<file path="src/rtl/exc_ctrl.sv">
// rtl/exc_ctrl.sv - exception/interrupt commit controller
// Decides traps/ERET at commit, sequences CP0 EPC/STATUS writes, then flushes, stalls and redirects.
module exc_ctrl #(
  parameter logic [31:0] VEC_NORMAL = 32'h8000_0180,
  parameter logic [31:0] VEC_BOOT   = 32'hBFC0_0380,
  parameter int          PC_W       = 32
) (
  input  logic            clk,
  input  logic            rst,
  input  logic            exc_req_i,
  input  logic [4:0]      exc_code_i,
  input  logic            eret_i,
  input  logic [PC_W-1:0] pc_i,
  input  logic            in_delay_slot_i,
  input  logic [31:0]     status_i,
  input  logic [31:0]     cause_i,
  input  logic [31:0]     epc_i,
  input  logic            timer_int_i,
  input  logic            wb_cp0_we_i,
  input  logic [4:0]      wb_cp0_waddr_i,
  input  logic [31:0]     wb_cp0_data_i,
  output logic            cp0_we_o,
  output logic [4:0]      cp0_waddr_o,
  output logic [31:0]     cp0_wdata_o,
  output logic            flush_o,
  output logic            stall_o,
  output logic            redirect_o,
  output logic [PC_W-1:0] new_pc_o,
  output logic [4:0]      exc_code_o,
  output logic            exc_bd_o
);
  typedef enum logic [2:0] {IDLE, W_EPC, W_STAT, E_STAT, REDIR} state_t;

  localparam logic [4:0] A_STATUS = 5'd12;
  localparam logic [4:0] A_CAUSE  = 5'd13;
  localparam logic [4:0] A_EPC    = 5'd14;

  state_t            state, state_n;
  logic [31:0]       status_lat, status_lat_n;
  logic [PC_W-1:0]   target, target_n;
  logic              we_n, flush_n, stall_n, redir_n, bd_n;
  logic [4:0]        waddr_n, code_n;
  logic [31:0]       wdata_n;
  logic [PC_W-1:0]   new_pc_n;

  logic [31:0] status_eff, cause_eff, epc_eff, epc_t;
  logic [7:0]  ip;
  logic        int_pend;
  logic        unused_cause;

  // Bypass the in-flight WB write so decisions see the CP0 state it is about to create.
  always_comb begin
    status_eff = (wb_cp0_we_i && wb_cp0_waddr_i == A_STATUS) ? wb_cp0_data_i : status_i;
    epc_eff    = (wb_cp0_we_i && wb_cp0_waddr_i == A_EPC)    ? wb_cp0_data_i : epc_i;
    cause_eff  = cause_i;
    if (wb_cp0_we_i && wb_cp0_waddr_i == A_CAUSE) begin
      cause_eff[9:8]   = wb_cp0_data_i[9:8];
      cause_eff[23:22] = wb_cp0_data_i[23:22];
    end
    ip       = cause_eff[15:8];
    ip[7]    = ip[7] | timer_int_i;
    int_pend = status_eff[0] & ~status_eff[1] & (|(ip & status_eff[15:8]));
    epc_t    = 32'(in_delay_slot_i ? (pc_i - PC_W'(4)) : pc_i);
  end

  assign unused_cause = ^{cause_eff[31:16], cause_eff[7:0]};

  always_comb begin
    state_n      = state;
    status_lat_n = status_lat;
    target_n     = target;
    we_n         = 1'b0;
    waddr_n      = 5'd0;
    wdata_n      = 32'd0;
    flush_n      = 1'b0;
    stall_n      = 1'b0;
    redir_n      = 1'b0;
    new_pc_n     = new_pc_o;
    code_n       = exc_code_o;
    bd_n         = exc_bd_o;
    case (state)
      IDLE: begin
        if (int_pend || exc_req_i) begin
          state_n      = W_EPC;
          status_lat_n = status_eff;
          target_n     = status_eff[22] ? PC_W'(VEC_BOOT) : PC_W'(VEC_NORMAL);
          code_n       = int_pend ? 5'd0 : exc_code_i;
          bd_n         = in_delay_slot_i;
          we_n         = 1'b1;
          waddr_n      = A_EPC;
          wdata_n      = epc_t;
          flush_n      = 1'b1;
          stall_n      = 1'b1;
        end else if (eret_i) begin
          state_n      = E_STAT;
          status_lat_n = status_eff;
          target_n     = PC_W'(epc_eff);
          we_n         = 1'b1;
          waddr_n      = A_STATUS;
          wdata_n      = status_eff & ~32'h2;
          flush_n      = 1'b1;
          stall_n      = 1'b1;
        end
      end
      W_EPC: begin
        state_n = W_STAT;
        we_n    = 1'b1;
        waddr_n = A_STATUS;
        wdata_n = status_lat | 32'h2;
        stall_n = 1'b1;
      end
      W_STAT, E_STAT: begin
        state_n  = REDIR;
        redir_n  = 1'b1;
        new_pc_n = target;
      end
      default: state_n = IDLE;
    endcase
  end

  // Outputs are registered from the next-state decode, so they line up with the state they describe.
  always_ff @(posedge clk or posedge rst) begin
    if (rst) begin
      state       <= IDLE;
      status_lat  <= '0;
      target      <= '0;
      cp0_we_o    <= 1'b0;
      cp0_waddr_o <= '0;
      cp0_wdata_o <= '0;
      flush_o     <= 1'b0;
      stall_o     <= 1'b0;
      redirect_o  <= 1'b0;
      new_pc_o    <= '0;
      exc_code_o  <= '0;
      exc_bd_o    <= 1'b0;
    end else begin
      state       <= state_n;
      status_lat  <= status_lat_n;
      target      <= target_n;
      cp0_we_o    <= we_n;
      cp0_waddr_o <= waddr_n;
      cp0_wdata_o <= wdata_n;
      flush_o     <= flush_n;
      stall_o     <= stall_n;
      redirect_o  <= redir_n;
      new_pc_o    <= new_pc_n;
      exc_code_o  <= code_n;
      exc_bd_o    <= bd_n;
    end
  end
endmodule
</file>
<file path="config.mk">
export PLATFORM = asap7
export DESIGN_NAME = exc_ctrl
export DESIGN_NICKNAME = d
export VERILOG_FILES = /design/src/rtl/exc_ctrl.sv
export SDC_FILE = /design/constraint.sdc
export NUM_CORES = 1
export LEC_CHECK = 0
export ABC_AREA = 1
export BUFFER_PORTS_ARGS = -buffer_cell BUFx4_ASAP7_75t_R
export CELL_PAD_IN_SITES_DETAIL_PLACEMENT = 0
export CELL_PAD_IN_SITES_GLOBAL_PLACEMENT = 1
export CORE_AREA = 1 1 22.1 18.1
export CORNER = WC
export CTS_BUF_LIST = BUFx2_ASAP7_75t_R
export CTS_CLUSTER_DIAMETER = 50
export DETAILED_ROUTE_END_ITERATION = 10
export DIE_AREA = 0 0 23.1 19.1
export HOLD_SLACK_MARGIN = 2.0
export PLACE_DENSITY = 0.87
export SYNTH_ARGS = -nofsm -noshare
export SYNTH_HDL_FRONTEND = slang
export SYNTH_SLANG_ARGS = --single-unit
</file>
<file path="constraint.sdc">
# times in ps, capacitances in fF
create_clock -name clk -period 720 [get_ports clk]
set_clock_uncertainty 10 [all_clocks]
set_input_delay 72 -clock clk [delete_from_list [all_inputs] [get_ports clk]]
set_output_delay 72 -clock clk [all_outputs]
set_load 2 [all_outputs]
</file>
After elaboration in Yosys (flattened, before gate mapping)
Index checks and enable logic that the tools add are counted.
- bits in registers: 145
- input port bits: 177
- output and inout port bits: 79
- word-level logic and storage cells: 58
- add/sub/neg operators: 1
- eq/ne operators: 7
- muxes and demuxes: 24
- bitwise logic cells: 5
- reduce and logical (&&, ||, !) cells: 10
- operator list (kind ; count):
    $mux 32 ; 9
    $pmux 32 s2 ; 1
    $sub 32x3->32 const B ; 1
    $mux 30 ; 1
    $eq 5x4->1 const B ; 3
    $pmux 3 s3 ; 1
    $and 8x8->8 ; 1
    $mux 4 ; 2
    $pmux 4 s2 ; 1
    $reduce_or 8->1 ; 1
    $eq 3x2->1 const B ; 2
    $mux 3 ; 2
    $mux 5 ; 1
    $mux 1 ; 4
    $reduce_and 2->1 ; 2
    $eq 3x1->1 const B ; 1
    $logic_and 1x1->1 ; 3
    $logic_not 3->1 ; 1
    $ne 3x3->1 const B ; 1
    $and 1x1->1 ; 2
    $mux 2 ; 1
    $pmux 1 s2 ; 1
    $reduce_bool 2->1 ; 1
    $reduce_or 2->1 ; 1
    other kinds (3) ; 3

Longest topological paths before layout
Gate-level depths: netlist of the first run.
- word-level depth: 9
- mapped depth: 17
- mapped depth without buffers: 13

Least setup slack after synthesis of the first run
Ideal clock, no wire load.
- path type: input to register
- from: input port wb_cp0_waddr_i[0]
- to: register status_lat[22]
- arrival: 472.9 ps
- data required time: 672.5 ps
- slack: 199.5 ps
- stages: 16
- path buffers: 4
- path through: INVx2 -> NAND2x1 -> NOR2x1 -> BUFx6f -> AND3x1 -> OAI21x1 -> NAND2x1 -> NOR2x1 -> AOI21x1 -> BUFx6f -> NOR2x2 -> INVx2 -> OAI21x1 -> BUFx6f -> BUFx12f -> OAI21x1
- word-level cells in the longest chain between the ends: 9
- elaborated cells between the ends (all ways): 16
- classes of those cells: eq/ne: 2; mux: 4; bitwise: 4; reduce/logical: 6
- ends and longest elaborated chain (element ; line ; text):
    from (decl) ; 20 ; input logic [4:0] wb_cp0_waddr_i,
    $eq 5x4->1, on equally long branches ; 56, 53 ;
    $logic_and 1x1->1, on equally long branches ; 56, 53 ;
    $mux 2 / $mux 32 (equally long branches) ; 56, 53 ;
    $and 8x8->8 / $not 1->1 (equally long branches) ; 62 ; int_pend = status_eff[0] & ~status_eff[1] & (|(ip & status_eff[15:8]));
    $reduce_or 8->1 / $and 1x1->1 (equally long branches) ; 62 ;
    $and 1x1->1 ; 62 ;
    $logic_or 1x1->1 ; 83 ; if (int_pend || exc_req_i) begin
    $reduce_bool 2->1 (no line) ; - ;
    $reduce_and 2->1 (no line) ; - ;
    to (signal assigned) ; 138 ; status_lat <= status_lat_n;
    to (decl) ; 39 ; logic [31:0] status_lat, status_lat_n;
Several ways; a longest one is shown, not always the timed one. The select of a mux whose other input is x is not followed.
A chain may end at the register's enable or synchronous reset.

Final worst setup path of the first run
- from: input port wb_cp0_waddr_i[0]
- to: register target[24]
- word-level cells in the longest chain between the ends: 9
- elaborated cells between the ends (all ways): 20
- classes of those cells: eq/ne: 3; mux: 6; bitwise: 4; reduce/logical: 7
- ends and longest elaborated chain (element ; line ; text):
    $eq 5x4->1, on equally long branches ; 56, 53 ;
    $logic_and 1x1->1, on equally long branches ; 56, 53 ;
    $mux 2 / $mux 32 (equally long branches) ; 56, 53 ;
    $and 8x8->8 / $not 1->1 (equally long branches) ; 62 ;
    $reduce_or 8->1 / $and 1x1->1 (equally long branches) ; 62 ;
    $and 1x1->1 ; 62 ;
    $logic_or 1x1->1 ; 83 ;
    $reduce_bool 2->1 (no line) ; - ;
    $reduce_and 2->1 (no line) ; - ;
    to (signal assigned) ; 139 ; target <= target_n;
    to (decl) ; 40 ; logic [PC_W-1:0] target, target_n;
Several ways; a longest one is shown, not always the timed one. The select of a mux whose other input is x is not followed.

==> metrics.md, run 1 <==
| Metric | Value |
|---|---|
| Result of the run | complete, no violations |
| Synth cell count leaders | OAI21x1, INVx1, DFFASRHQNx1 |
| Cell type with the largest total area after synthesis | DFFASRHQNx1 |
| Crit path arrival time | between 600 and 700 ps |
| Total leakage power | approximately 1800 nW |
| Number of global-route vias before repair | approximately 10000 |
| Final routed wirelength across all metal layers | about 3.6 mm |
| Clock transition at the registers of the reported paths | roughly 55 ps |
| M2 routed wirelength after detailed routing | between 1 and 1.5 mm |
| DRC violation total after the first TritonRoute iteration | around 200 |
| Filler cells | 1915 |
| Total track usage | 0.0980 |
| Initial core utilization | 0.383 |
| Antenna Cells | 0 |
| Max Slew Vio Count | 0 |
| Number of synthesized register bits | 140 |
| Proportion of synthesized chip area in sequential cells | 0.387 |
| CTS tree | done |
| M3 wire len | between 1.5 and 2 mm |
| Synth top area share | 0.387 |
| Worst slew pin tran | roughly 300 ps |
| Final cycle utilization of the critical path | 0.771 |
| Setup repair after global routing missed its margin | false |
| Fmax achieved | between 1500 and 2000 MHz |
| Via count | ~11000 |
| Placer congestion estimate | 0.553 |
| Global-route wire length before repair | about 5.4 mm |
| Share of post-route cells with drive strength above 1 | 0.320 |
| Peak fanout along the critical path | 39 |
| Post-cts hold buffer count | 100 |
| Critical Path Source Type | input port |
| Count of standard-cell rows | 63 |
| Number of search-and-repair iterations in the first detailed-routing pass | 4 |
| Pwr Total | roughly 910 uW |
| Pin count of the biggest net entering global routing | 74 |
| Type of the setup path with the least slack | input port to register |
| Cell variety after synth | 29 |
| Most numerous cell on the critical path | NOR2x1 |
| Critical path, cell by cell | BUFx4 -> INVx2 -> NAND2x1 -> NOR2x1 -> BUFx6f -> AND3x1 -> OAI21x1 -> NAND2x1 -> NOR2x1 -> AOI21x1 -> NOR2x2 -> BUFx6f -> NOR2x2 -> NOR2x1 -> OAI21x1 |
| Average wire per standard cell | around 2.1 um |
| Placed wire-length estimate after detailed placement | 2.65 mm |
| Worst-case vdd ir drop | 2.54 mV |
| Mapped Avg Cell Area | roughly 0.13 um2 |
| Nets | approximately 1700 |
| Most used DFF post-synth | DFFASRHQNx1 |
| Via density | around 6.4 |
| M4 routed wirelength | around 380 um |
| Required arrival time at the worst endpoint | 798 ps |
| Delay of the slowest cell on the worst path | between 60 and 70 ps |
| Synth warn | 1 |
| Deepest level of the CTS H-tree | 4 |
| I/O pin count | 256 |
| Number of buffers added by the clock tree synthesis step | 17 |
| Clock tree root driver cell | BUFx2 |
| Die Area | 441 um2 |
| Final-layout setup total negative slack | 0 ps |
| Leading cell types by total area after synthesis | DFFASRHQNx1, OAI21x1, INVx1 |
| Cell family with most CP delay | simple AND/OR/NAND/NOR gates |
| Die outline height | around 19 um |
| Total setup buffers inserted after CTS | 0 |
| Post-synthesis cell area | 137 um2 |
| Gate Count Post-Synth | between 1000 and 1500 |
| Crit end category | register |
| Buffers and inverters on the worst path | 4 |
| Clock latency on the worst-skew pair | ~130 ps |
| # setup viols final | 0 |
| Die outline width | approximately 23 um |
| Class of the tightest hold or removal check | input port to register |
| Post-synthesis async set-or-reset flop share | 1.00 |
| Slowest-stage cell, CP | NOR2x2 |
| IO Port Bufs | approximately 230 |
| Placeable core region | 358 um2 |
| Finished Cell Area | 177 um2 |
| Area grow syn2layout | 29.4% |
| Remaining routing DRC violations | 0 |
| Min Tclk post-route | ~560 ps |
| Standard cell area after detailed placement | approximately 170 um2 |
| CTS resizes | 0 |
| Number of antenna-violating nets in the routed design | 0 |
| Maximum Capacitance Violations | 0 |
| Overflow left after global routing | 0 |
| Final Hold Violating Endpoints | 0 |
| Power Density | about 5100 nW/um2 |
| Library cell with the highest instance count after synthesis | OAI21x1 |
| Uppermost layer routed | M5 |
| CTS max path bufs | 2 |
| Slew margin rel. | 0.0644 |
| Clk sink count | 140 |
[stage by stage]
step / cells / utilization / worst slack [ps] / hold WS, ps
after floorplan: 1220 / - / 200 / 69.4
after global placement: 1523 / 0.462 / 47.8 / 71.4
after detailed placement: 1523 / 0.462 / 38.9 / 72.3
after CTS: 1655 / 0.489 / 173 / 2.04
after global routing: 1684 / 0.495 / 157 / 2.31
final: 1684 / 0.495 / 165 / 14.5
[registers in the layout (all words and copies together), names as in the netlist]
| register | count |
|---|---|
| cp0_waddr_o | 2 |
| cp0_wdata_o | 32 |
| exc_bd_o | 1 |
| exc_code_o | 5 |
| flush_o | 1 |
| new_pc_o | 32 |
| redirect_o | 1 |
| state | 3 |
| status_lat | 31 |
| target | 32 |
[final timing paths]
kind                       slack, ps                          to  cells after the start                      start
min reg2reg                       70   exc_code_o[1]$_DFFE_PP0P_                      1  exc_code_o[1]$_DFFE_PP0P_
max reg2reg                      203   status_lat[6]$_DFFE_PP0P_                      5       state[1]$_DFFE_PP0P_
min in group asynchronous         28     new_pc_o[3]$_DFFE_PP0P_                      4                        rst
max in group asynchronous        458  status_lat[29]$_DFFE_PP0P_                      5                        rst
min                               15   status_lat[0]$_DFFE_PP0P_                      4                status_i[0]
max                              165      target[24]$_DFFE_PP0P_                     15          wb_cp0_waddr_i[0]
[where the power goes]
group	internal [mW]	switching, mW
sequential	0.281	0.0308
clock	0.0271	0.0692
combinational	0.202	0.294
total	0.509	0.394
[cells in the final DEF (no fill, tap or decap), types with 2 or more instances in the layout]
cell         synthesis  layout
BUFx6f               3       7
BUFx2               47     157
OA21x2              43      43
BUFx3               16       3
NAND3x1              7       7
OR2x2                4       4
INVx2                2       7
NOR2x1             103     103
AND3x1              19      19
BUFx5                2       4
NAND2x1             96      96
INVx5                0       2
BUFx4                1     229
INVx3                0       5
TIELOx1              1       2
AND4x1               5       5
OR3x1                3       3
XNOR2x2              5       5
AND2x2               7       7
NOR3x1              10      10
INVx1              216     213
NOR2x2               3       3
DFFASRHQNx1        140     140
XOR2x2              18      18
AO21x1              83      83
INVx4                0       3
AOI21x1              7       7
TIEHIx1              1     140
OAI21x1            230     230
[kinds of logic (layout without fill, tap and decap cells)]
logic type      Yosys count  in the layout  share of synthesized area
simple gates            259            259                      0.177
other cells               2            142                   0.000638
compound gates          363            363                      0.287
flops                   140            140                      0.387
xor+xnor                 23             23                     0.0269
buf+inv                 293            631                      0.122
[layout make-up]
type / instances / area (um2) / area share
Tap cell: 126 / 3.67 / 0.0207
Multi-Input combinational cell: 645 / 67.2 / 0.379
Clock inverter: 13 / 0.977 / 0.00551
Clock buffer: 19 / 1.39 / 0.00781
Timing Repair Buffer: 381 / 35.2 / 0.198
Tie cell: 142 / 6.21 / 0.0350
Sequential cell: 140 / 53.1 / 0.299
Inverter: 218 / 9.70 / 0.0547
[routing by layer]
metal / vias to the layer above / GRT usage
M7: - / 0
M6: 0 / 0
M5: 0 / 0.0252
M4: 136 / 0.0394
M3: 647 / 0.181
M2: 5872 / 0.237
M1: 4159 / -
[worst register-to-register path, delay by kind of cell, from the launching register on]
family | cells | stage delay, ps
buffers and inverters | 2 | 161
AOI/OAI and AO/OA | 2 | 123
DFF | 1 | 123
and+or+nand+nor | 1 | 64
(Power assumes the default switching activity.)
==> inputs of run 2 (changes only) <==
==> config.mk (replaced) <==
export PLATFORM = asap7
export DESIGN_NAME = exc_ctrl
export DESIGN_NICKNAME = d
export VERILOG_FILES = /design/src/rtl/exc_ctrl.sv
export SDC_FILE = /design/constraint.sdc
export NUM_CORES = 1
export LEC_CHECK = 0
export ABC_AREA = 0
export BUFFER_PORTS_ARGS = -buffer_cell BUFx4_ASAP7_75t_R
export CELL_PAD_IN_SITES_DETAIL_PLACEMENT = 0
export CELL_PAD_IN_SITES_GLOBAL_PLACEMENT = 1
export CORE_AREA = 1 1 20 16.5
export CORNER = WC
export CTS_BUF_LIST = BUFx2_ASAP7_75t_R
export CTS_CLUSTER_DIAMETER = 50
export DETAILED_ROUTE_END_ITERATION = 10
export DIE_AREA = 0 0 21 17.5
export HOLD_SLACK_MARGIN = 2.0
export PLACE_DENSITY = 0.91
export SYNTH_ARGS = -nofsm -noshare
export SYNTH_HDL_FRONTEND = slang
export SYNTH_SLANG_ARGS = --single-unit
==> constraint.sdc (replaced) <==
# times in ps, capacitances in fF
create_clock -name clk -period 512 [get_ports clk]
set_clock_uncertainty 10 [all_clocks]
set_input_delay 51.2 -clock clk [delete_from_list [all_inputs] [get_ports clk]]
set_output_delay 51.2 -clock clk [all_outputs]
set_load 2 [all_outputs]
==> run 2 against run 1 <==
- register-to-register slack worse by 170 ps
- first-iteration DRC count rose by 70%
- non-clock buffer count increased by 152
- synthesized area fell by 10%
- core utilization rose by 11 points
- global-route usage rose by 1.8 points
- count of clock-buffer cells in the layout is 2 lower
- via count rose by 5.3%
- design area decreased by 1.2%
- setup slack lost 160 ps
==> metrics.md, run 2 <==
| Metric | Value |
|---|---|
| Average wire per standard cell | 2.19 um (+3.3%) |
| Power Density | 7500 nW/um2 (+47%) |
| Synth top area share | 0.432 (+0.0450) |
| Placeable core region | 292 um2 (-19%) |
| Die outline width | 21 um (-9.1%) |
| Total setup buffers inserted after CTS | 0 (unchanged) |
| Max Slew Vio Count | 0 (unchanged) |
| Most used DFF post-synth | DFFASRHQNx1 |
| Class of the tightest hold or removal check | input port to register |
| Number of search-and-repair iterations in the first detailed-routing pass | 5 (+1) |
| Gate Count Post-Synth | 903 (-16%) |
| Die outline height | 17.5 um (-8.4%) |
| Total leakage power | 1910 nW (+8.1%) |
| Remaining routing DRC violations | 0 (unchanged) |
| Cell variety after synth | 38 (+31%) |
| Via count | 11385 (+5.3%) |
| Number of global-route vias before repair | 10206 (+3.5%) |
| Most common cell after layout, fill and taps aside | BUFx2 |
| IO Port Bufs | 229 (unchanged) |
| Pin count of the biggest net entering global routing | 53 (-28%) |
| Placement-stage worst setup slack | -95.0 ps (-134 ps) |
| Crit path arrival time | 595 ps (-38 ps) |
| Share of post-route cells with drive strength above 1 | 0.503 (+0.183) |
| Required arrival time at the worst endpoint | 599 ps (-199 ps) |
| Finished Cell Area | 175 um2 (-1.2%) |
| Initial core utilization | 0.421 (+0.0383) |
| Min Tclk post-route | about 500 ps |
| Deepest level of the CTS H-tree | 4 (unchanged) |
| Clk sink count | 140 (unchanged) |
| Via density | 6.97 (+8.5%) |
| Setup repair after global routing missed its margin | false |
| Synth cell count leaders | DFFASRHQNx1, INVx1, AO21x1 |
| Final routed wirelength across all metal layers | 3.58 mm (+0.20%) |
| CTS max path bufs | 2 (unchanged) |
| Placed wire-length estimate after detailed placement | 2.63 mm (-0.89%) |
| Maximum Capacitance Violations | 0 (unchanged) |
| Mapped Avg Cell Area | 0.136 um2 (+7.1%) |
| Final Hold Violating Endpoints | 0 (unchanged) |
| Result of the run | complete, no violations |
| Synth warn | 1 (unchanged) |
| Post-synthesis cell area | 123 um2 (-10%) |
| Slew margin rel. | 0.460 (+0.395) |
| Clock transition at the registers of the reported paths | 64 ps (+8 ps) |
| Type of the setup path with the least slack | input port to register |
| Area grow syn2layout | 42.8% |
| Number of buffers added by the clock tree synthesis step | 17 (unchanged) |
| Cell type with the largest total area after synthesis | DFFASRHQNx1 |
| Nets | 1684 (-2.2%) |
| Number of synthesized register bits | 140 (unchanged) |
| Library cell with the highest instance count after synthesis | DFFASRHQNx1 |
| Count of standard-cell rows | 57 (-9.5%) |
| # setup viols final | 0 (unchanged) |
| Proportion of synthesized chip area in sequential cells | 0.432 (+0.0450) |
| Total track usage | 0.116 (+0.0176) |
| Number of antenna-violating nets in the routed design | 0 (unchanged) |
| Worst path setup slack after routing | 3.91 ps (-161 ps) |
| Leading cell types by total area after synthesis | DFFASRHQNx1, AO21x1, OA21x2 |
| Peak fanout along the critical path | 23 (-41%) |
| CTS tree | done |
| Critical Path Source Type | input port |
| Regs by FF count | cp0_wdata_o (32), new_pc_o (32), target (32) |
| Fmax achieved | 1970 MHz |
| Worst-case vdd ir drop | 2.30 mV (-9.3%) |
| Worst slew pin tran | 173 ps (-126 ps) |
| Antenna Cells | 0 (unchanged) |
| Final-layout setup total negative slack | 0 ps (unchanged) |
| DRC violation total after the first TritonRoute iteration | 332 (+70%) |
| I/O pin count | 256 (unchanged) |
| Standard cell area after detailed placement | 158 um2 (-4.9%) |
| Final cycle utilization of the critical path | 0.992 |
| Clock tree root driver cell | BUFx2 |
| Crit end category | register |
| Clock latency on the worst-skew pair | 134 ps (+2 ps) |
| Die Area | 368 um2 (-17%) |
| Overflow left after global routing | 0 (unchanged) |
| Post-synthesis async set-or-reset flop share | 1.00 (unchanged) |
| Commonest cells after routing, fill and taps aside | BUFx2, BUFx4, DFFASRHQNx1, TIEHIx1, INVx1 |
| Global-route wire length before repair | 5.30 mm (-1.9%) |
| Placer congestion estimate | 0.602 (+8.7%) |
## run 2: cell count changes in the layout (fill, tap and decap cells not counted), moves of 56 or more
cell	delta
NAND2x1	-59
BUFx2	+130
NOR2x1	-97
AND2x2	+56
INVx1	-92
OAI21x1	-203
## run 2: worst paths after layout
path                                            from                         to  slack (ps)  depth (start not counted)
worst max-delay path               wb_cp0_waddr_i[0]     target[17]$_DFFE_PP0P_           4                         11
worst min-delay path                wb_cp0_data_i[2]      target[2]$_DFFE_PP0P_          14                          6
worst max register to register  state[2]$_DFFE_PP0P_  cp0_wdata_o[20]$_DFF_PP0_          34                          5
worst min register to register  exc_bd_o$_DFFE_PP0P_       exc_bd_o$_DFFE_PP0P_          73                          1
max in group asynchronous                        rst  cp0_wdata_o[11]$_DFF_PP0_         330                          7
min in group asynchronous                        rst      target[3]$_DFFE_PP0P_          30                          6
## run 2: area by class of cell
class,instances,area [um2]
fill,1481,116
multi-input combinational,548,57.3
sequential,140,53.1
timing repair buffer,533,47.3
tie,142,6.21
inverter,125,5.61
tap,114,3.32
clock buffer,17,1.24
clock inverter,15,1.24
## run 2: cell families (layout without fill, tap and decap cells)
| kind of cell | count (synthesis) | in the layout | synth area share |
|---|---|---|---|
| buf+inv | 213 | 690 | 0.101 |
| flops | 140 | 140 | 0.432 |
| simple gates | 206 | 206 | 0.155 |
| other cells | 2 | 142 | 0.000712 |
| compound gates | 317 | 317 | 0.279 |
| xor+xnor | 25 | 25 | 0.0326 |
## run 2: metrics by stage
step            util  hold slack [ps]  power (mW)  std cells
6_report       0.601             13.8        1.31       1634
5_1_grt        0.601             2.08        1.36       1634
3_3_place_gp   0.540             74.5        1.13       1393
4_1_cts        0.588             2.01        1.31       1583
2_1_floorplan      -             50.6       0.960       1043
3_5_place_dp   0.540             75.0        1.14       1393
## run 2: where the power goes
part	internal [mW]	switching, mW	total, mW
registers	0.424	0.0518	0.476
clock network	0.0381	0.101	0.139
logic	0.376	0.322	0.699
total	0.838	0.475	1.31
## run 2: routing by layer
metal | vias up | global-route usage | wire length [um]
M7 | - | 0 | 0
M4 | 151 | 0.0470 | 532
M3 | 1033 | 0.219 | 1680
M2 | 6051 | 0.272 | 1220
M1 | 4150 | - | -
M5 | 0 | 0.0336 | 144
M6 | 0 | 0 | 0
## run 2: repair_timing
action / 4_1_cts / 5_1_grt
endpoints found under the hold margin: 126 / 47
hold buffers: 158 / 51
endpoints found under the setup margin: 0 / 0
## run 2: critical path: stages
cell and delay, ps:
BUFx4 35, OR2x2 38, OR4x1 91, BUFx3 53, AND3x1 27, OR5x1 68, OA31x2 45, OR4x1 67
BUFx6f 48, OAI22x1 28, BUFx2 33
